File: config.mk
export PLATFORM = ihp-sg13g2
export DESIGN_NAME = hart_memory_arbiter
export DESIGN_NICKNAME = d
export VERILOG_FILES = /design/src/rtl/hart_memory_arbiter_pkg.sv /design/src/rtl/hart_memory_arbiter_round_robin_picker.sv /design/src/rtl/hart_memory_arbiter.sv
export SDC_FILE = /design/constraint.sdc
export NUM_CORES = 1
export LEC_CHECK = 0
export ABC_AREA = 0
export BUFFER_PORTS_ARGS = -buffer_cell sg13g2_buf_2
export CORE_MARGIN = 24
export CORE_UTILIZATION = 40
export DETAILED_ROUTE_END_ITERATION = 6
export GPL_TIMING_DRIVEN = 0
export PLACE_DENSITY = 0.77
export SYNTH_ARGS = -nofsm -noshare
export SYNTH_HDL_FRONTEND = slang
export SYNTH_HIERARCHICAL = 1
export SYNTH_SLANG_ARGS = --single-unit
File: constraint.sdc
create_clock -name clock -period 1.3 [get_ports clock]
set_input_delay 0.195 -clock clock [delete_from_list [all_inputs] [get_ports clock]]
set_output_delay 0.195 -clock clock [all_outputs]
set_load 0.005 [all_outputs]
File: src/rtl/hart_memory_arbiter_pkg.sv
// Shared definitions for the hart memory arbiter: FSM state encoding,
// requester slot assignment and width helpers used by the top and the picker.
package hart_memory_arbiter_pkg;

  // Arbiter FSM states (2-bit encoding shared with older tooling).
  localparam logic [1:0] IDLE      = 2'd0;
  localparam logic [1:0] ISSUE     = 2'd1;
  localparam logic [1:0] WAIT_RESP = 2'd2;
  localparam logic [1:0] DRAIN     = 2'd3;

  // Fixed requester slots on the arbiter.
  localparam int FETCH = 0;
  localparam int LOAD  = 1;
  localparam int STORE = 2;

  localparam int DEFAULT_NUM_REQUESTERS = 3;
  localparam int DEFAULT_TIMEOUT_CYCLES = 1023;

  // Width of a requester index; at least one bit even for a single requester.
  function automatic int index_width(input int num_requesters);
    return (num_requesters > 1) ? $clog2(num_requesters) : 1;
  endfunction

  // Width of the watchdog counter; must be able to hold the timeout value itself.
  function automatic int counter_width(input int timeout_cycles);
    return (timeout_cycles > 0) ? $clog2(timeout_cycles + 1) : 1;
  endfunction

endpackage

File: src/rtl/hart_memory_arbiter_round_robin_picker.sv
// Combinational round-robin picker: returns the first requesting slot found
// when scanning upward from the pointer, wrapping modulo the requester count.
module hart_memory_arbiter_round_robin_picker
  import hart_memory_arbiter_pkg::*;
#(
  parameter int NUM_REQUESTERS = DEFAULT_NUM_REQUESTERS,
  parameter int INDEX_WIDTH    = index_width(DEFAULT_NUM_REQUESTERS)
) (
  input  logic [NUM_REQUESTERS-1:0] request,
  input  logic [INDEX_WIDTH-1:0]    pointer,
  output logic [NUM_REQUESTERS-1:0] grant_onehot,
  output logic [INDEX_WIDTH-1:0]    grant_index,
  output logic                      any
);

  logic [NUM_REQUESTERS-1:0] rotated;
  logic [INDEX_WIDTH:0]      offset;
  logic [INDEX_WIDTH:0]      wrapped;

  // Rotate the request vector so the pointer slot sits at bit 0, take the lowest set bit, then map back.
  always_comb begin
    rotated = NUM_REQUESTERS'({request, request} >> pointer);
    offset  = '0;
    any     = 1'b0;
    for (int off = NUM_REQUESTERS - 1; off >= 0; off--) begin
      if (rotated[off]) begin
        offset = (INDEX_WIDTH + 1)'(off);
        any    = 1'b1;
      end
    end
    wrapped = {1'b0, pointer} + offset;
    if (wrapped >= (INDEX_WIDTH + 1)'(NUM_REQUESTERS)) begin
      wrapped = wrapped - (INDEX_WIDTH + 1)'(NUM_REQUESTERS);
    end
    grant_index  = wrapped[INDEX_WIDTH-1:0];
    grant_onehot = any ? (NUM_REQUESTERS'(1) << grant_index) : '0;
  end

endmodule

File: src/rtl/hart_memory_arbiter.sv
// Shares the single memory-controller port among fetch, load and store.
// One transaction is in flight at a time: accept (IDLE), issue a registered
// request (ISSUE), wait for the response (WAIT_RESP), and, if the watchdog
// already answered with an error, swallow the late response (DRAIN).
module hart_memory_arbiter
  import hart_memory_arbiter_pkg::*;
#(
  parameter int NUM_REQUESTERS = DEFAULT_NUM_REQUESTERS,
  parameter int ADDRESS_WIDTH  = 32,
  parameter int DATA_WIDTH     = 32,
  parameter int TIMEOUT_CYCLES = DEFAULT_TIMEOUT_CYCLES
) (
  input  logic                                clock,
  input  logic                                clear_n,
  input  logic [NUM_REQUESTERS-1:0]           req_valid,
  output logic [NUM_REQUESTERS-1:0]           req_ready,
  input  logic [NUM_REQUESTERS*ADDRESS_WIDTH-1:0] req_address,
  input  logic [NUM_REQUESTERS-1:0]           req_write,
  input  logic [NUM_REQUESTERS*DATA_WIDTH-1:0] req_write_data,
  output logic [NUM_REQUESTERS-1:0]           resp_valid,
  output logic                                resp_error,
  output logic [DATA_WIDTH-1:0]               resp_read_data,
  output logic                                mem_valid,
  input  logic                                mem_ready,
  output logic [ADDRESS_WIDTH-1:0]            mem_address,
  output logic                                mem_write,
  output logic [DATA_WIDTH-1:0]               mem_write_data,
  input  logic                                mem_resp_valid,
  input  logic                                mem_resp_error,
  input  logic [DATA_WIDTH-1:0]               mem_resp_read_data,
  output logic                                mem_resp_ready,
  output logic                                busy
);

  localparam int INDEX_WIDTH = index_width(NUM_REQUESTERS);
  localparam int COUNT_WIDTH = counter_width(TIMEOUT_CYCLES);
  localparam logic [COUNT_WIDTH-1:0] TIMEOUT_LIMIT = COUNT_WIDTH'(TIMEOUT_CYCLES);
  localparam logic [INDEX_WIDTH-1:0] LAST_INDEX    = INDEX_WIDTH'(NUM_REQUESTERS - 1);

  logic [1:0]                state;
  logic [INDEX_WIDTH-1:0]    grant;
  logic [INDEX_WIDTH-1:0]    rr_pointer;
  logic [COUNT_WIDTH-1:0]    wait_count;
  logic [ADDRESS_WIDTH-1:0]  address_q;
  logic                      write_q;
  logic [DATA_WIDTH-1:0]     write_data_q;

  logic [NUM_REQUESTERS-1:0] pick_onehot;
  logic [INDEX_WIDTH-1:0]    pick_index;
  logic                      pick_any;
  logic                      complete;
  logic                      timeout_hit;
  logic [INDEX_WIDTH-1:0]    next_pointer;

  hart_memory_arbiter_round_robin_picker #(
    .NUM_REQUESTERS (NUM_REQUESTERS),
    .INDEX_WIDTH    (INDEX_WIDTH)
  ) picker (
    .request      (req_valid),
    .pointer      (rr_pointer),
    .grant_onehot (pick_onehot),
    .grant_index  (pick_index),
    .any          (pick_any)
  );

  // Completion (real response) and watchdog expiry; a real response in the expiry cycle wins.
  always_comb begin
    complete     = mem_resp_valid &&
                   (((state == ISSUE) && mem_ready) || (state == WAIT_RESP));
    timeout_hit  = (TIMEOUT_CYCLES != 0) && (state == WAIT_RESP) &&
                   !mem_resp_valid && (wait_count == TIMEOUT_LIMIT);
    next_pointer = (grant == LAST_INDEX) ? '0 : grant + 1'b1;
  end

  // Requester-facing handshake and response routing; everything is quiet while reset is held.
  always_comb begin
    req_ready      = (clear_n && (state == IDLE)) ? pick_onehot : '0;
    resp_valid     = '0;
    resp_error     = 1'b0;
    resp_read_data = '0;
    if (complete) begin
      resp_valid     = NUM_REQUESTERS'(1) << grant;
      resp_error     = mem_resp_error;
      resp_read_data = mem_resp_read_data;
    end else if (timeout_hit) begin
      resp_valid = NUM_REQUESTERS'(1) << grant;
      resp_error = 1'b1;
    end
  end

  assign mem_valid      = (state == ISSUE);
  assign mem_address    = address_q;
  assign mem_write      = write_q;
  assign mem_write_data = write_data_q;
  assign mem_resp_ready = 1'b1;
  assign busy           = (state != IDLE);

  // Transaction FSM with request capture, watchdog counter and round-robin pointer update.
  always_ff @(posedge clock or negedge clear_n) begin
    if (!clear_n) begin
      state        <= IDLE;
      grant        <= '0;
      rr_pointer   <= '0;
      wait_count   <= '0;
      address_q    <= '0;
      write_q      <= 1'b0;
      write_data_q <= '0;
    end else begin
      case (state)
        IDLE: begin
          if (pick_any) begin
            address_q    <= req_address[pick_index*ADDRESS_WIDTH +: ADDRESS_WIDTH];
            write_q      <= req_write[pick_index];
            write_data_q <= req_write_data[pick_index*DATA_WIDTH +: DATA_WIDTH];
            grant        <= pick_index;
            state        <= ISSUE;
          end
        end
        ISSUE: begin
          if (mem_ready) begin
            if (mem_resp_valid) begin
              rr_pointer <= next_pointer;
              state      <= IDLE;
            end else begin
              wait_count <= '0;
              state      <= WAIT_RESP;
            end
          end
        end
        WAIT_RESP: begin
          wait_count <= wait_count + 1'b1;
          if (mem_resp_valid) begin
            rr_pointer <= next_pointer;
            state      <= IDLE;
          end else if (timeout_hit) begin
            rr_pointer <= next_pointer;
            state      <= DRAIN;
          end
        end
        DRAIN: begin
          if (mem_resp_valid) begin
            state <= IDLE;
          end
        end
        default: state <= IDLE;
      endcase
    end
  end

endmodule
==> results of run 1 <==
==> worst paths after layout <==
kind                                                   from  cells past startpoint  slack (ns)                              to
worst min register to register  mem_address[13]$_DFFE_PN0P_                      2        0.28     mem_address[13]$_DFFE_PN0P_
min in group asynchronous                           clear_n                      2        0.27       wait_count[9]$_DFFE_PN0P_
worst min-delay path                         mem_resp_valid                      2        0.06            state[1]$_DFFE_PN0P_
worst max-delay path              rr_pointer[0]$_DFFE_PN0P_                     13       -0.14      mem_address[1]$_DFFE_PN0P_
max in group asynchronous                           clear_n                      4        0.32  mem_write_data[13]$_DFFE_PN0P_
worst max register to register    rr_pointer[0]$_DFFE_PN0P_                     13       -0.14      mem_address[1]$_DFFE_PN0P_
==> area by class of cell <==
cell class	count	area (um2)
inverter	6	38.1
fill	964	6390
multi-input combinational	390	4240
timing repair buffer	444	4800
clock buffer	17	749
tie	1	7.26
buffer	43	956
sequential	81	3980
clock inverter	15	81.6
==> routing by layer <==
layer	up-vias	GRT usage, %	share of wire [%]
Metal5	-	0	0.12
Metal4	4	0	2.2
Metal3	123	18.5	48
Metal2	2686	24.8	50
Metal1	2874	-	-
==> worst max-delay path, cell delays in order (launching register included) <==
cell,delay [ns]
dfrbpq_2,0.19
buf_2,0.08
nor2b_2,0.06
nand2b_1,0.07
nand3_1,0.08
buf_4,0.11
buf_8,0.08
buf_16,0.08
buf_16,0.08
buf_16,0.07
buf_16,0.07
mux2_1,0.13
a22oi_1,0.07
o21ai_1,0.13
==> kinds of logic (layout without fill, tap and decap cells) <==
family	after synthesis	count (layout)	share of synthesized area, %
AOI/OAI and AO/OA	162	162	18.4
and+or+nand+nor	158	158	15.0
muxes	69	69	14.3
DFF	81	81	45.2
other	1	1	0.0827
buffers and inverters	55	525	6.74
xor gates and xnor gates	1	1	0.165
==> power breakdown <==
part	internal [uW]	switching, uW
clock	1870	854
combinational	3140	2280
sequential	4770	350
==> state kept, by name, summed over array words and instances (netlist names) <==
register        flops
grant               2
mem_write_data     32
mem_write           1
mem_address        32
rr_pointer          2
wait_count         10
state               2
==> layout by cell type (no fill, tap or decap), types with 2 or more instances in the layout <==
| cell type | netlist | final |
|---|---|---|
| and2_1 | 39 | 39 |
| dfrbpq_2 | 0 | 5 |
| and3_1 | 3 | 2 |
| nor2b_1 | 6 | 6 |
| nand3_1 | 7 | 7 |
| inv_1 | 6 | 20 |
| nor2_2 | 1 | 2 |
| o21ai_1 | 80 | 80 |
| buf_4 | 11 | 16 |
| nor3_1 | 4 | 3 |
| buf_8 | 6 | 29 |
| nand2_1 | 75 | 73 |
| nand2_2 | 0 | 2 |
| nand4_1 | 2 | 2 |
| dfrbpq_1 | 81 | 76 |
| nor2_1 | 8 | 7 |
| a21o_1 | 5 | 5 |
| mux2_1 | 68 | 68 |
| buf_16 | 0 | 42 |
| nand2b_1 | 7 | 7 |
| a22oi_1 | 67 | 67 |
| nor2b_2 | 3 | 3 |
| buf_1 | 18 | 55 |
| buf_2 | 14 | 362 |
| a21oi_2 | 2 | 4 |
| a21oi_1 | 8 | 6 |
==> repair_timing <==
action | CTS | global route
resized for setup | 146 | 32
pin swaps | 50 | 66
setup endpoints to repair | 105 | 105
setup buffers | 33 | 21
==> per-stage QoR <==
step                      utilization [%]  cells  setup WS [ns]  setup TNS (ns)  power [uW]
after global placement               55.8    867         -0.377          -24.30        8770
after floorplan                         -    527         0.0873               0        7130
final                                69.9    997         -0.137           -6.56       13300
after CTS                            67.9    982         -0.212           -5.19       12800
after detailed placement             57.7    921         -0.605          -32.04        9030
after global routing                 69.9    997         -0.216          -15.98       13800
==> reports/metrics.json, run 1 <==
{
  "run_status": "finished with violations",
  "violations": "max-fanout violations, negative setup slack",
  "hold_viol": 0,
  "end_kind": "flip-flop",
  "post_synthesis_sequential_area_ratio_pct": 45.2,
  "grt_pass1_wl_um": 45500,
  "ctsLongestPathBuffers": 2,
  "maximum_number_of_pins_on_one_net_before_global_route_repair": 17,
  "antenna_left": 0,
  "min_path_type": "primary input to flip-flop",
  "finalClockSkew_ns": 0.00466,
  "ranking_of_synthesized_cells_by_instance_count": "dfrbpq_1 (81), o21ai_1 (80), nand2_1 (75)",
  "timing.critical_path.fanout_max": 8,
  "syn_area_um2": 8770,
  "power.ir.vdd_worst_mv": 16.6,
  "synth_cell_types": 29,
  "dr_pass1_iterations": 5,
  "clockRootBuffer": "buf_8",
  "drv_cap": 0,
  "length_of_routed_wiring_on_metal2_um": 16300,
  "drc_violation_count_after_routing": 0,
  "worst_ep_required_time_ns": 1.45,
  "design.portCount": 342,
  "globalRouteOverflowTotal": 0,
  "hpwlAfterDp_um": 26000,
  "antenna_cells": 0,
  "finalNetCount": 1219,
  "synth_top_area_share_pct": 45.2,
  "design.die.area_um2": 38500,
  "cts_tree": "built",
  "wire_per_inst_um": 32.8,
  "floorplan.initialDensity_pct": 41.3,
  "die_y_um": 196,
  "worstSetupPathType": "flip-flop to flip-flop",
  "syn_avg_cell_area_um2": 16.6,
  "yosys_warnings": 4,
  "synth.top_cells.by_area": "dfrbpq_1 (45%), mux2_1 (14%), a22oi_1 (8.3%)",
  "cp_data_arrival_time_ns": 1.58,
  "worstMarginPinSlew_ns": 0.253,
  "drt_first_iter_violations": 314,
  "rows": 38,
  "die_x_um": 196,
  "power_leakage_uw": 0.566,
  "antenna_found_initial": 0,
  "pins_over_their_fanout_limit": 1,
  "power-per-cell-area_nw_per_um2": 894,
  "grtUsageTotal_pct": 10.7,
  "dominant_cell_type_by_area_after_synthesis": "dfrbpq_1",
  "finish.instance_area_um2": 14800,
  "postSynthNetCount": 762,
  "synth_seq_cells": 81,
  "syn_to_final_growth_pct": 69.2,
  "final.period_utilization_pct": 111,
  "placedInstanceArea_um2": 12300,
  "timing_max_transition_violations_final": 0,
  "drive_gt1_share_pct": 47.0,
  "synthCells": 527,
  "finalWorstPathRequiredPeriod_ns": 1.44,
  "cts.reportedPaths.clkPinSlew_ns": 0.03,
  "setup_violations": 99,
  "port_buffers": 340,
  "cts_made_buffers": 17,
  "fmax_mhz": 696,
  "number_of_sinks_on_the_clock_net": 81,
  "yosys.cell_count.top_type": "dfrbpq_1",
  "routed-via-count": 5687,
  "detail_route.wirelength_um": 32700,
  "finalWeightedCongestion": 0.643,
  "floorplan.core_area_um2": 21200,
  "final.setup.worst_slack_ns": -0.137,
  "detailroute.wirelength.metal4_um": 733,
  "tap_cells": 0,
  "clk-insertion-delay-late_ns": 0.29,
  "synth-main-ff-cell": "dfrbpq_1",
  "grt_pass1_vias": 5854,
  "cts_hold_repair.buffers": 0,
  "route.detailed.vias_per_inst": 5.70,
  "unrepaired_setup_endpoints_after_global_routing": "true",
  "routed_wl_metal3_um": 15600,
  "max-slew-margin-rel_pct": 89.9,
  "setup.worst_path.start_class": "flip-flop",
  "post_route_hold_slack_ns": 0.0639,
  "htree_num_levels": 4
}
Note: power is estimated with default switching activity, not from simulation.
==> run 2, diff against run 1 <==
CORE_UTILIZATION = 41   (was 40)
PLACE_DENSITY = 0.79   (was 0.77)
clock period = 1.21 ns   (was 1.3 ns; I/O delays follow)
==> reports/metrics.json, run 2 (synthesized netlist as in run 1, its figures left out) <==
{
  "number_of_sinks_on_the_clock_net": 81,
  "area.sequential_um2": 3980,
  "timing_max_transition_violations_final": 0,
  "antenna_cells": 0,
  "finalClockSkew_ns": 0.00303,
  "syn_to_final_growth_pct": 67.8,
  "end_kind": "flip-flop",
  "fillers": 929,
  "tap_cells": 0,
  "antenna_found_initial": 0,
  "internal_power_uw": 10500,
  "die_x_um": 194,
  "worstSetupPathType": "flip-flop to flip-flop",
  "power_frac_seq_pct": 38.9,
  "die_y_um": 194,
  "worst_ep_required_time_ns": 1.36,
  "final_cell_mix": "buf_2 (359), o21ai_1 (80), dfrbpq_1 (74)",
  "cts.reportedPaths.clkPinSlew_ns": 0.03,
  "power_leakage_uw": 0.555,
  "hp-start": "mem_resp_valid",
  "power.ir.vdd_worst_mv": 14.0,
  "multi_input_logic_area_um2": 4240,
  "htree_num_levels": 4,
  "run_status": "finished with violations",
  "setup_violations": 104,
  "clockRootBuffer": "buf_8",
  "dr_pass1_iterations": 4,
  "grt_pass1_wl_um": 44900,
  "unrepaired_setup_endpoints_after_global_routing": "true",
  "drive_gt1_share_pct": 46.5,
  "hpwlAfterDp_um": 25900,
  "drv_cap": 0,
  "layout.cells.most_common": "buf_2",
  "power.combinational.fraction_pct": 40.4,
  "timing.critical_path.fanout_max": 8,
  "wire_per_inst_um": 32.4,
  "fmax_mhz": 701,
  "rr_startpoint": "rr_pointer[1]$_DFFE_PN0P_",
  "finalSetupTns_ns": -16.44,
  "finalNetCount": 1219,
  "setup.worst_path.start_class": "flip-flop",
  "port_buffers": 340,
  "cp_data_arrival_time_ns": 1.57,
  "drc_violation_count_after_routing": 0,
  "power-per-cell-area_nw_per_um2": 960,
  "drt_first_iter_violations": 359,
  "netSwitchingPower_uw": 3690,
  "hold_viol": 0,
  "cts_tree": "built",
  "final.period_utilization_pct": 118,
  "maximum_number_of_pins_on_one_net_before_global_route_repair": 17,
  "grtUsageTotal_pct": 11.0,
  "ctsLongestPathBuffers": 2,
  "globalRouteOverflowTotal": 0,
  "route.detailed.vias_per_inst": 5.70,
  "design.die.area_um2": 37700,
  "detail_route.wirelength_um": 32300,
  "finish.instance_area_um2": 14700,
  "routed-via-count": 5679,
  "finalWorstPathRequiredPeriod_ns": 1.43,
  "antenna_left": 0,
  "rows": 38,
  "final.setup.worst_slack_ns": -0.216,
  "dp_slack_ns": -0.724,
  "max-slew-margin-rel_pct": 90.2,
  "min_path_type": "primary input to flip-flop",
  "cts_made_buffers": 17,
  "violations": "max-fanout violations, negative setup slack",
  "placedInstanceArea_um2": 12300,
  "floorplan.initialDensity_pct": 41.9,
  "power_frac_clock_pct": 20.8,
  "design.portCount": 342,
  "finalWeightedCongestion": 0.616,
  "pins_over_their_fanout_limit": 1,
  "floorplan.core_area_um2": 21000,
  "crit_path_start": "rr_pointer[1]$_DFFE_PN0P_",
  "cts_hold_repair.buffers": 0,
  "power_uw": 14100,
  "switching_share_pct": 26.1,
  "grt_pass1_vias": 5783,
  "clk-insertion-delay-late_ns": 0.29,
  "worstMarginPinSlew_ns": 0.245
}
-- run 2: cell count changes in the layout (fill, tap and decap cells not counted), moves of 2 or more --
cell	change
buf_1	+9
buf_2	-3
buf_8	-5
dfrbpq_1	-2
dfrbpq_2	+2
-- run 2: metal layers --
layer / GRT usage (%) / up-vias / routed length [um]
Metal4: 0.0120 / 0 / 964
Metal1: - / 2873 / -
Metal5: 0 / - / 0
Metal2: 27.0 / 2641 / 16000
Metal3: 17.9 / 165 / 15300
-- run 2: final cells by class --
| class | instances | share of cell area, % |
|---|---|---|
| multi-input combinational | 390 | 28.8 |
| timing repair buffer | 445 | 32.2 |
| buffer | 42 | 6.06 |
| inverter | 6 | 0.234 |
| tie | 1 | 0.0493 |
| clock buffer | 17 | 5.09 |
| sequential | 81 | 27.0 |
| clock inverter | 15 | 0.554 |
-- run 2: worst max-delay path, cell delays in order (launching register included) --
cell	delay, ns
dfrbpq_2	0.20
nor2b_2	0.12
nand2b_1	0.09
nand3_1	0.11
buf_4	0.11
buf_8	0.08
buf_16	0.08
buf_16	0.08
buf_16	0.07
mux2_1	0.13
a22oi_1	0.07
o21ai_1	0.13
-- run 2: path summary, 6_finish.rpt --
| path | slack [ns] | endpoint | cells past startpoint |
|---|---|---|---|
| min in group asynchronous | 0.15 | mem_write_data[3]$_DFFE_PN0P_ | 1 |
| worst min register to register | 0.28 | mem_address[14]$_DFFE_PN0P_ | 2 |
| worst min-delay path | 0.05 | state[1]$_DFFE_PN0P_ | 2 |
| worst max register to register | -0.22 | mem_write_data[25]$_DFFE_PN0P_ | 11 |
| max in group asynchronous | 0.20 | mem_address[25]$_DFFE_PN0P_ | 4 |
| worst max-delay path | -0.22 | mem_write_data[25]$_DFFE_PN0P_ | 11 |
-- run 2: what timing repair did --
item / 4_1_cts / 5_1_grt
pin swaps: 45 / 78
setup endpoints to repair: 108 / 109
setup buffers: 39 / 15
gates resized for setup: 151 / 21
-- run 2: power by group through the flow --
stage	sequential (uW)	combinational (uW)	clock [uW]
2_1_floorplan	5480	2190	0
3_3_place_gp	5480	3950	0
3_5_place_dp	5510	4190	0
4_1_cts	5490	5540	2960
5_1_grt	5580	6120	3080
6_report	5500	5710	2940
-- run 2: stage by stage --
stage | utilization [%] | std cells | hold WS [ns]
after global routing | 70.3 | 997 | 0.0386
after detailed placement | 58.4 | 921 | 0.275
final | 70.3 | 997 | 0.0479
after CTS | 69.3 | 988 | 0.0287
after floorplan | - | 527 | 0.237
after global placement | 56.6 | 867 | 0.271
